`src/rtl/fp_normalize.sv`:
```
// Floating-point post-add normalizer, two-stage pipeline with valid/ready flow control.
// Stage 1 captures the raw add/sub result and its leading-zero count.
// Stage 2 captures the packed, normalized result and the overflow/underflow flags.
module fp_normalize #(
  parameter int ex_width  = 8,
  parameter int man_width = 23
) (
  input  logic                            clk,
  input  logic                            rst,
  input  logic                            in_valid,
  output logic                            in_ready,
  input  logic                            sign_in,
  input  logic [ex_width-1:0]             max_exp,
  input  logic [man_width+1:0]            mant_in,
  output logic                            out_valid,
  input  logic                            out_ready,
  output logic [ex_width+man_width:0]     result,
  output logic                            overflow,
  output logic                            underflow
);

  localparam int W    = man_width + 2;
  localparam int LZ_W = $clog2(W);
  localparam int EW1  = ex_width + 1;
  localparam int RW   = 1 + ex_width + man_width;

  logic                vld_p1;
  logic                sign_p1;
  logic [ex_width-1:0] exp_p1;
  logic [W-1:0]        mant_p1;
  logic [LZ_W-1:0]     lz_p1;

  logic                vld_p2;
  logic [RW-1:0]       result_p2;
  logic                ovf_p2;
  logic                unf_p2;

  logic                load_p1;
  logic                load_p2;
  logic [RW+1:0]       norm_p1;

  // Leading zeros counted from the hidden-bit position downward; carry bit ignored.
  function automatic logic [LZ_W-1:0] count_lz(input logic [W-1:0] m);
    logic [LZ_W-1:0] n;
    logic            hit;
    n   = '0;
    hit = 1'b0;
    for (int i = W - 2; i >= 0; i--) begin
      if (!hit) begin
        if (m[i]) hit = 1'b1;
        else      n = n + 1'b1;
      end
    end
    return n;
  endfunction

  // Returns {overflow, underflow, result}. Exponent math is one bit wider than the
  // field so max_exp+1 and max_exp-lz never wrap before they are compared.
  function automatic logic [RW+1:0] normalize(
    input logic                sign,
    input logic [ex_width-1:0] exp,
    input logic [W-1:0]        mant,
    input logic [LZ_W-1:0]     lz
  );
    logic [EW1-1:0]      exp_w;
    logic [EW1-1:0]      lz_w;
    logic [EW1-1:0]      exp_adj;
    logic [W-1:0]        shifted;
    logic [RW+1:0]       r;
    exp_w   = {1'b0, exp};
    lz_w    = EW1'(lz);
    exp_adj = '0;
    shifted = '0;
    r       = '0;
    if (mant == '0) begin
      r = '0;
    end else if (exp == {ex_width{1'b1}}) begin
      r = {2'b00, sign, {ex_width{1'b1}}, {man_width{1'b0}}};
    end else if (mant[W-1]) begin
      exp_adj = exp_w + 1'b1;
      if (exp_adj == {1'b0, {ex_width{1'b1}}})
        r = {2'b10, sign, {ex_width{1'b1}}, {man_width{1'b0}}};
      else
        r = {2'b00, sign, exp_adj[ex_width-1:0], mant[W-2:1]};
    end else if (lz_w >= exp_w) begin
      r = {2'b01, sign, {(RW-1){1'b0}}};
    end else begin
      exp_adj = exp_w - lz_w;
      shifted = mant << lz;
      r = {2'b00, sign, exp_adj[ex_width-1:0], shifted[W-3:0]};
    end
    return r;
  endfunction

  assign load_p2  = !vld_p2 || out_ready;
  assign load_p1  = !vld_p1 || load_p2;
  assign in_ready = load_p1;
  assign norm_p1  = normalize(sign_p1, exp_p1, mant_p1, lz_p1);

  // ---- stage 1: capture raw inputs and leading-zero count ----
  always_ff @(posedge clk or posedge rst) begin
    if (rst) begin
      vld_p1  <= 1'b0;
      sign_p1 <= 1'b0;
      exp_p1  <= '0;
      mant_p1 <= '0;
      lz_p1   <= '0;
    end else if (load_p1) begin
      vld_p1 <= in_valid;
      if (in_valid) begin
        sign_p1 <= sign_in;
        exp_p1  <= max_exp;
        mant_p1 <= mant_in;
        lz_p1   <= count_lz(mant_in);
      end
    end
  end

  // ---- stage 2: capture normalized result and flags; held while stalled ----
  always_ff @(posedge clk or posedge rst) begin
    if (rst) begin
      vld_p2    <= 1'b0;
      result_p2 <= '0;
      ovf_p2    <= 1'b0;
      unf_p2    <= 1'b0;
    end else if (load_p2) begin
      vld_p2 <= vld_p1;
      if (vld_p1) begin
        ovf_p2    <= norm_p1[RW+1];
        unf_p2    <= norm_p1[RW];
        result_p2 <= norm_p1[RW-1:0];
      end
    end
  end

  assign out_valid = vld_p2;
  assign result    = result_p2;
  assign overflow  = ovf_p2;
  assign underflow = unf_p2;

endmodule

```
`config.mk`:
```
export PLATFORM = asap7
export DESIGN_NAME = fp_normalize
export DESIGN_NICKNAME = d
export VERILOG_FILES = /design/src/rtl/fp_normalize.sv
export SDC_FILE = /design/constraint.sdc
export NUM_CORES = 1
export LEC_CHECK = 0
export BUFFER_PORTS_ARGS = -buffer_cell BUFx2_ASAP7_75t_R
export CORE_ASPECT_RATIO = 1.5
export CORE_UTILIZATION = 52
export CORNER = TC
export DETAILED_ROUTE_END_ITERATION = 10
export PLACE_DENSITY_LB_ADDON = 0.12
export SYNTH_ARGS = -nofsm -noshare
export SYNTH_HDL_FRONTEND = slang
export SYNTH_SLANG_ARGS = --single-unit
```
`constraint.sdc`:
```
# times in ps, capacitances in fF
create_clock -name clk -period 1190 [get_ports clk]
set_clock_uncertainty 15 [all_clocks]
set_input_delay 297.5 -clock clk [delete_from_list [all_inputs] [get_ports clk]]
set_output_delay 297.5 -clock clk [all_outputs]
set_load 2 [all_outputs]
```
==> reports/qor.csv, run 1 <==
stage,metric,value,unit
status,status,completed,
logic_synthesis,Mapped Area,80.23,sq um
logic_synthesis,largest family of logic cells by synthesized area,compound AO/OA/AOI/OAI gates,
placement,# port buffers,73,
timing,relative slew slack,24.46,%
detailed_routing,first drt pass iteration count,4,
run,max-cap violations,0,
clock_tree,Worst-Skew Late Latency,67,ps
pwr,Max VDD drop,0.001016,V
floorplanning,row count,56,
global_route,largest net degree at the start of global routing,76,
timing,period utilization,62.74,%
global_route,GRT overflow,0,
floorplanning,Die Ht,17.21,um
clock_tree,post-CTS setup repair buffer count,0,
worst_setup_path,WS Path Type,in -> out,
worst_setup_path,CP Data Arrival Time,434,ps
placement,hpwl dp,1416,um
clock_tree,Max Buffers Root-to-Sink,2,
clock_tree,H-tree depth,3,
floorplanning,Die Span X,12.14,um
global_route,vias in the first global route,5803,
clock_tree,clock slew at reported path FFs,28,ps
logic_synthesis,synthesized flop and latch total,75,
clock_tree,clock sinks,75,
finish,"Design Area, Final",91.36,sq um
worst_setup_path,crit path capture type,output port,
detailed_routing,WL/cell,2.046,um
worst_setup_path,Crit path buffers/inverters,3,
floorplanning,CORE AREA,152.7,sq um
logic_synthesis,ys flop type,DFFASRHQNx1,
finish,share of cells above drive strength 1,32.89,%
logic_synthesis,yosys warns,1,
logic_synthesis,Mapped Cells,633,
placement,Area after DPL,89.13,sq um
timing,Final Critical Period,746.6,ps
pwr,pwr/cell area,2947,nW/um^2
timing,Max Freq,1339,MHz
global_route,total track usage,10.33,%
timing,Final setup viols,0,
logic_synthesis,Yosys cell types,37,
pwr,leakage power,59.15,nW
floorplanning,Initial Util,52.55,%
clock_tree,post-cts resize count,0,
timing,Fin Setup TNS,0,ps
logic_synthesis,post-synthesis adder-cell area fraction,1.018,%
logic_synthesis,syn avg cell area,0.1268,sq um
clock_tree,Num CTS Buffers,9,
logic_synthesis,register area share after synthesis,35.44,%
detailed_routing,DR iter-0 viols,186,
finish,Ant. Diodes,0,
worst_setup_path,crit path launch type,input port,
worst_setup_path,worst-path fanout max,31,
worst_setup_path,Critical Path Most Common Cell,BUFx2,
global_route,first-pass GRT wire length,2836,um
logic_synthesis,fraction of registers with async set/reset,100.0,%
worst_setup_path,CP Cell Sequence,"BUFx2, OR3x1, BUFx3, BUFx2",
detailed_routing,Total Wirelength,1778,um
detailed_routing,via count,6410,
clock_tree,cts hold-fix bufs,0,
worst_setup_path,"delay-heaviest family, CP",buffers and inverters,
finish,Final #Nets,794,
logic_synthesis,Simple-Gate Fraction of Synth Area,16.97,%
timing,Final Hold Fails,0,
timing,Slew @ Worst Pin,241.7,ps
floorplanning,DIE AREA,209.0,sq um
clock_tree,CTS tree,done,
finish,area grow syn2layout,13.86,%
detailed_routing,DRT antenna net count,0,
timing,"Slew Viols, Final",0,
logic_synthesis,XOR/XNOR Fraction of Synth Area,1.599,%
logic_synthesis,area fraction in compound gates after synthesis,35.47,%
worst_setup_path,Worst path slowest cell,BUFx3,
worst_setup_path,Critical Path RT,878,ps
worst_hold_path,Min-Delay Path Class,reg -> reg,
placement,Final Wtd Congestion,0.5982,
floorplanning,Ports,74,
finish,fillcell total,855,
detailed_routing,drt via density,7.376,
timing,RSZ-0062 raised after global routing,no,
worst_setup_path,max incr delay on CP,40,ps
detailed_routing,DRC viols,0,
clock_tree,Root Driver,BUFx4,
==> final timing paths <==
kind                       depth (start not counted)    endpoint       start  slack [ps]
min in group asynchronous                          3  result[29]         rst         264
setup / recovery                                   4    in_ready   out_ready         443
hold reg to reg                                    1  result[30]  result[30]          41
max in group asynchronous                          3  mant_p1[9]         rst         827
setup reg to reg                                   9   result[1]    lz_p1[2]         555
hold / removal                                     1  result[30]  result[30]          41
==> logic make-up after synthesis <==
family / Yosys count
flip-flops: 75
AND/OR/NAND/NOR: 148
AO/OA/AOI/OAI: 257
other: 1
XOR/XNOR: 8
adder cells (fa/ha/maj): 4
buffers and inverters: 140
==> placed cells by master, fill, tap and decap left out, types with 6 or more instances in the layout <==
cell type / instances
NOR2x1: 11
AND3x1: 13
AOI221x1: 6
TIEHIx1: 75
AO21x1: 74
XNOR2x2: 6
OR4x1: 8
OAI21x1: 8
BUFx2: 73
OA21x2: 60
OA211x2: 46
DFFASRHQNx1: 75
AO221x1: 13
AOI21x1: 7
INVx1: 95
NAND2x1: 36
AO22x1: 13
AND2x2: 23
AO32x1: 21
OR2x2: 9
BUFx4: 9
AND4x1: 12
OR3x1: 25
==> power by group <==
| part | switching (mW) | internal (mW) |
|---|---|---|
| Sequential | 0.0123 | 0.0838 |
| Clock | 0.0287 | 0.0231 |
| Combinational | 0.0614 | 0.0599 |
==> cells in the mapped netlist, drive strengths merged (2+ instances only) <==
cell | count | area, sq um
DFFASRHQN | 75 | 28.43
AND2 | 25 | 2.304
OAI21 | 8 | 0.9331
OAI22 | 3 | 0.4374
AND3 | 13 | 1.137
OA211 | 46 | 5.365
AO32 | 21 | 2.449
NOR2 | 11 | 0.9623
AOI221 | 6 | 1.225
AND5 | 2 | 0.2333
XOR2 | 2 | 0.3208
OR5 | 5 | 0.5832
AO221 | 13 | 1.895
BUF | 44 | 3.383
INV | 96 | 4.199
OA21 | 60 | 6.124
OR3 | 25 | 2.187
NAND2 | 36 | 3.149
AO21 | 74 | 6.474
OR2 | 10 | 0.9040
AOI211 | 2 | 0.3499
AOI21 | 7 | 0.8165
FA | 4 | 0.8165
OR4 | 9 | 0.9331
AND4 | 12 | 1.225
AO22 | 13 | 1.706
XNOR2 | 6 | 0.9623
==> flip-flops by register name, indices dropped and copies added (netlist names) <==
name       cells
out_valid      1
exp_p1         8
underflow      1
sign_p1        1
overflow       1
vld_p1         1
lz_p1          5
mant_p1       25
result        32
==> layer usage <==
layer  track usage [%]  routed length, um  vias to the layer above
M7                   0                  0                        -
M6                   0                  0                        0
M5               2.726                 46                        2
M4               2.068                154                       56
M3               22.21                936                      403
M2               23.19                640                     3523
M1                   -                  -                     2426
==> final cells by class <==
class,instances,area (sq um),share of cell area [%]
Clock buffer,11,1.327,1.452
Clock inverter,5,0.9040,0.9895
Inverter,96,4.214,4.612
Multi-Input combinational cell,417,44.18,48.36
Sequential cell,75,28.43,31.12
Tap cell,112,3.266,3.575
Tie cell,75,3.281,3.591
Timing Repair Buffer,78,5.759,6.304
==> metrics by stage <==
step,util [%],hold WS (ps),std cells,power (mW),worst slack [ps]
final,59.84,41.03,869,0.2692,443.4
after global routing,59.84,43.13,869,0.2783,441.5
after CTS,59.84,40.96,869,0.2693,446.3
after detailed placement,58.37,42.08,853,0.2191,446.3
after global placement,58.37,41.33,853,0.2174,446.8
after floorplan,-,39.75,707,0.1958,475.2
Power figures use the tool's default switching activity.
==> run 2, diff against run 1 <==
- clock period: 1190 -> 720 ps (I/O delays scaled with it)
==> reports/qor.csv, run 2 (same netlist as run 1, synthesis figures left out) <==
stage,metric,value,unit,change
placement,hpwl dp,1473,um,was 1416 um
finish,max reg flops,32,,unchanged
floorplanning,Ports,74,,unchanged
detailed_routing,WL M2,643,um,was 640 um
clock_tree,clock sinks,75,,unchanged
finish,"commonest non-fill, non-tap cell in the layout",INVx1,,unchanged
detailed_routing,DRT antenna net count,0,,unchanged
detailed_routing,M4 WL post-DR,157,um,was 154 um
finish,area grow syn2layout,13.61,%,was 13.86%
finish,most frequent cells in the layout,"INVx1, DFFASRHQNx1, TIEHIx1, AO21x1, BUFx2",,unchanged
floorplanning,Die Ht,17.21,um,unchanged
placement,Final Wtd Congestion,0.6090,,was 0.5982
detailed_routing,WL/cell,2.115,um,was 2.046 um
timing,period utilization,76.19,%,
detailed_routing,DRC viols,0,,unchanged
detailed_routing,wire length on M3,984,um,was 936 um
clock_tree,post-cts resize count,0,,unchanged
timing,Final setup viols,0,,unchanged
timing,RSZ-0062 raised after global routing,no,,unchanged
finish,share of cells above drive strength 1,33.16,%,was 32.89%
run,max-cap violations,0,,unchanged
global_route,largest net degree at the start of global routing,74,,was 76
finish,Ant. Diodes,0,,unchanged
global_route,GRT overflow,0,,unchanged
worst_hold_path,Min-Delay Path Class,reg -> reg,,unchanged
timing,Fin Setup TNS,0,ps,unchanged
clock_tree,Worst-Skew Late Latency,66,ps,was 67 ps
clock_tree,Num CTS Buffers,9,,unchanged
timing,"Slew Viols, Final",0,,unchanged
clock_tree,cts hold-fix bufs,0,,unchanged
floorplanning,CORE AREA,152.7,sq um,unchanged
global_route,vias in the first global route,5895,,was 5803
worst_setup_path,CP Data Arrival Time,594,ps,was 434 ps
global_route,first-pass GRT wire length,2930,um,was 2836 um
global_route,total track usage,10.62,%,was 10.33%
floorplanning,row count,56,,unchanged
finish,Final #Nets,797,,was 794
worst_setup_path,crit path capture type,register,,was output port
worst_setup_path,crit path launch type,register,,was input port
floorplanning,Die Span X,12.14,um,unchanged
pwr,pwr/cell area,4787,nW/um^2,was 2947 nW/um^2
detailed_routing,via count,6471,,was 6410
timing,Final Critical Period,548.6,ps,
timing,Max Freq,1823,MHz,
detailed_routing,Total Wirelength,1844,um,was 1778 um
worst_setup_path,Critical Path RT,765,ps,was 878 ps
floorplanning,Initial Util,52.55,%,unchanged
timing,Slew @ Worst Pin,217.0,ps,was 241.7 ps
pwr,leakage power,59.16,nW,was 59.15 nW
clock_tree,clock slew at reported path FFs,28,ps,about the same
timing,Final Hold Fails,0,,unchanged
pwr,Tot Pwr,436.3,uW,was 269.2 uW
detailed_routing,first drt pass iteration count,4,,unchanged
placement,# port buffers,73,,unchanged
detailed_routing,DR iter-0 viols,119,,was 186
clock_tree,post-CTS setup repair buffer count,0,,unchanged
finish,fillcell total,909,,was 855
clock_tree,Root Driver,BUFx4,,unchanged
timing,relative slew slack,32.18,%,was 24.46%
clock_tree,CTS tree,done,,unchanged
status,status,completed,,unchanged
clock_tree,Max Buffers Root-to-Sink,2,,unchanged
clock_tree,H-tree depth,3,,unchanged
worst_setup_path,WS Path Type,reg -> reg,,was in -> out
worst_setup_path,worst-path fanout max,23,,was 31
floorplanning,DIE AREA,209.0,sq um,unchanged
detailed_routing,drt via density,7.421,,was 7.376
pwr,Max VDD drop,0.001876,V,was 0.001016 V
run 2: cell count changes in the layout (fill, tap and decap cells not counted), sizes merged:
cell / change
CKINVDC: -1
BUF: +1
INV: +3
run 2: per-stage QoR:
step	hold WS (ps)	cells	utilization, %	worst slack, ps	cell area [sq um]
finish	39.91	872	59.70	171.4	91.15
global route	42.53	872	59.70	152.0	91.15
CTS	40.52	872	59.70	178.3	91.15
detailed placement	41.73	856	58.55	181.8	89.39
global placement	41.26	856	58.55	191.6	89.39
floorplan	39.75	707	-	240.2	83.47
run 2: worst max-delay path, stage by stage, from the launching register on:
cell         delay [ps]
DFFASRHQNx1          64
INVx1                74
NAND2x1              25
FAx1                 34
FAx1                 26
INVx1                19
FAx1                 25
FAx1                 51
AOI221x1             97
AND3x1               54
AND2x2               31
AO21x1               23
run 2: layout make-up:
type | instances | area, sq um | area share [%]
clock buffers | 9 | 0.9185 | 1.008
clock inverters | 7 | 0.8456 | 0.9277
inverters | 96 | 4.214 | 4.623
multi-input cells | 417 | 44.18 | 48.46
flip-flops and latches | 75 | 28.43 | 31.19
well taps | 112 | 3.266 | 3.583
tie cells | 75 | 3.281 | 3.599
repair buffers | 81 | 6.022 | 6.606
run 2: per-layer routing:
| layer | global-route usage, % | up-vias | share of wire [%] |
|---|---|---|---|
| M1 | - | 2432 | - |
| M2 | 23.54 | 3570 | 35 |
| M3 | 23.04 | 403 | 53 |
| M4 | 2.162 | 66 | 8.5 |
| M5 | 2.822 | 0 | 3.2 |
| M6 | 0 | 0 | 0 |
| M7 | 0 | - | 0 |
run 2: final timing paths:
kind	from	endpoint	slack [ps]	cells past startpoint
min in group asynchronous	rst	overflow	136	2
max in group asynchronous	rst	result[4]	432	3
min	result[28]	result[28]	40	1
min reg2reg	result[28]	result[28]	40	1
max	lz_p1[0]	result[3]	171	11
max reg2reg	lz_p1[0]	result[3]	171	11
run 2: where the power goes:
group	switching, mW	internal, mW	total, mW	leakage, nW
Sequential	0.0197	0.138	0.158	13.4
Clock	0.0483	0.0277	0.0760	1.81
Combinational	0.103	0.0993	0.202	44.0
==> run 3, diff against run 2 <==
- clock period: 720 -> 467 ps (I/O delays scaled with it)
==> reports/qor.csv, run 3 (same netlist as run 1, synthesis figures left out) <==
stage,metric,value,unit,change
global_route,GR Layer Usage M4,2.333,%,was 2.162%
finish,area grow syn2layout,14.70,%,was 13.61%
timing,Slew @ Worst Pin,134.6,ps,was 217.0 ps
run,max-cap violations,0,,unchanged
pwr,Pint,412.8,uW,was 265.4 uW
clock_tree,post-cts resize count,0,,unchanged
clock_tree,Root Driver,BUFx4,,unchanged
clock_tree,post-CTS setup repair buffer count,0,,unchanged
pwr,Clock Power Share,17.4,%,about the same
clock_tree,Max Buffers Root-to-Sink,2,,unchanged
finish,Ant. Diodes,0,,unchanged
placement,# port buffers,73,,unchanged
floorplanning,Initial Util,52.55,%,unchanged
floorplanning,Ports,74,,unchanged
clock_tree,clock sinks,75,,unchanged
global_route,total track usage,10.72,%,was 10.62%
finish,"commonest non-fill, non-tap cell in the layout",INVx1,,unchanged
pwr,sequential share of power,35.2,%,was 36.2%
worst_setup_path,crit path launch type,register,,unchanged
global_route,grt M3 use,23.04,%,unchanged
finish,Final #Nets,808,,was 797
detailed_routing,first drt pass iteration count,4,,unchanged
clock_tree,clock slew at reported path FFs,28,ps,about the same
pwr,pwr/cell area,7374,nW/um^2,was 4787 nW/um^2
clock_tree,cts hold-fix bufs,0,,unchanged
detailed_routing,DR iter-0 viols,267,,was 119
detailed_routing,WL M2,657,um,was 643 um
timing,fin worst setup slack,44.95,ps,was 171.4 ps
detailed_routing,Total Wirelength,1842,um,was 1844 um
timing,Final Hold Fails,0,,unchanged
clock_tree,CTS tree,done,,unchanged
floorplanning,row count,56,,unchanged
detailed_routing,M4 WL post-DR,146,um,was 157 um
global_route,vias in the first global route,5955,,was 5895
detailed_routing,wire length on M3,977,um,was 984 um
detailed_routing,DRT antenna net count,0,,unchanged
finish,"Design Area, Final",92.03,sq um,was 91.15 sq um
floorplanning,Die Span X,12.14,um,unchanged
worst_setup_path,CP Data Arrival Time,456,ps,was 594 ps
detailed_routing,DRC viols,0,,unchanged
placement,Placement Setup Slack,50.77,ps,was 181.8 ps
timing,Max Freq,2369,MHz,was 1823 MHz
global_route,M2 Track Usage GR,23.70,%,was 23.54%
timing,RSZ-0062 raised after global routing,no,,unchanged
detailed_routing,drt via density,7.345,,was 7.421
clock_tree,Num CTS Buffers,9,,unchanged
detailed_routing,via count,6486,,was 6471
floorplanning,CORE AREA,152.7,sq um,unchanged
global_route,GRT overflow,0,,unchanged
placement,hpwl dp,1476,um,was 1473 um
finish,fillcell total,902,,was 909
floorplanning,DIE AREA,209.0,sq um,unchanged
pwr,Max VDD drop,0.002622,V,was 0.001876 V
finish,share of cells above drive strength 1,34.11,%,was 33.16%
timing,"Slew Viols, Final",0,,unchanged
placement,Area after DPL,90.47,sq um,was 89.39 sq um
timing,Fin Setup TNS,0,ps,unchanged
pwr,sw power,265.8,uW,was 170.9 uW
pwr,Sw Share,39.17,%,about the same
worst_hold_path,Min-Delay Path Class,reg -> reg,,unchanged
worst_setup_path,Critical Path RT,501,ps,was 765 ps
worst_setup_path,WS Path Type,reg -> reg,,unchanged
finish,most frequent cells in the layout,"INVx1, DFFASRHQNx1, TIEHIx1, AO21x1, BUFx2",,unchanged
pwr,leakage power,60.71,nW,was 59.16 nW
status,status,completed,,unchanged
timing,period utilization,90.37,%,was 76.19%
finish,max reg flops,32,,unchanged
worst_setup_path,worst-path fanout max,15,,was 23
floorplanning,Die Ht,17.21,um,unchanged
clock_tree,H-tree depth,3,,unchanged
detailed_routing,WL/cell,2.086,um,was 2.115 um
global_route,largest net degree at the start of global routing,74,,unchanged
timing,Final setup viols,0,,unchanged
placement,Final Wtd Congestion,0.5927,,was 0.6090
pwr,Comb power frac,47.5,%,was 46.3%
global_route,first-pass GRT wire length,2939,um,was 2930 um
timing,relative slew slack,57.95,%,was 32.18%
worst_setup_path,crit path capture type,register,,unchanged
timing,Final Critical Period,422.0,ps,was 548.6 ps
clock_tree,Worst-Skew Late Latency,65,ps,was 66 ps
global_route,Top Usage Layer GRT,M2,,unchanged
run 3: changes by cell type in the layout (fill, tap and decap cells not counted):
| cell | change |
|---|---|
| BUFx6f | +2 |
| CKINVDCx6p67 | -1 |
| BUFx3 | +9 |
| INVx6 | +2 |
| INVx4 | -1 |
run 3: path summary, 6_finish.rpt:
kind / depth (start not counted) / startpoint / slack [ps] / to
min reg2reg: 1 / overflow / 41 / overflow
min in group asynchronous: 2 / rst / 54 / result[26]
max in group asynchronous: 3 / rst / 273 / mant_p1[11]
min: 1 / overflow / 41 / overflow
max: 12 / lz_p1[0] / 45 / result[2]
max reg2reg: 12 / lz_p1[0] / 45 / result[2]
run 3: routing by layer:
layer	vias up	share of wire, %
M7	-	0
M6	0	0.054
M5	2	3.3
M4	60	7.9
M3	400	53
M2	3570	36
M1	2454	-
run 3: cell type report:
| type | instances | area, sq um | share of cell area [%] |
|---|---|---|---|
| Timing Repair Buffer | 92 | 7.100 | 7.715 |
| Clock inverter | 7 | 0.6415 | 0.6971 |
| Tie cell | 75 | 3.281 | 3.565 |
| Clock buffer | 9 | 0.9185 | 0.9981 |
| Multi-Input combinational cell | 417 | 44.18 | 48.00 |
| Tap cell | 112 | 3.266 | 3.549 |
| Sequential cell | 75 | 28.43 | 30.89 |
| Inverter | 96 | 4.214 | 4.579 |
run 3: worst max-delay path: stages, from the launching register on:
cell         delay [ps]
DFFASRHQNx1          63
INVx1                16
NAND2x1              19
FAx1                 25
FAx1                 29
INVx1                18
FAx1                 30
FAx1                 36
AOI221x1             22
BUFx3                33
AND3x1               43
AND2x2               33
AO21x1               20
run 3: metrics by stage:
stage	util [%]	hold WS (ps)	std cells	total power, mW
6_report	60.28	41.37	883	0.6786
5_1_grt	60.28	41.91	883	0.7022
4_1_cts	60.28	41.11	883	0.6785
3_5_place_dp	59.25	42.36	867	0.5646
3_3_place_gp	59.25	41.47	867	0.5610
2_1_floorplan	-	39.75	707	0.4988
run 3: power groups by stage:
stage | registers, mW | clock network (mW) | logic [mW]
after floorplan | 0.240 | 0 | 0.259
after global placement | 0.243 | 0 | 0.318
after detailed placement | 0.244 | 0 | 0.320
after CTS | 0.239 | 0.119 | 0.321
after global routing | 0.241 | 0.124 | 0.337
final | 0.239 | 0.118 | 0.322
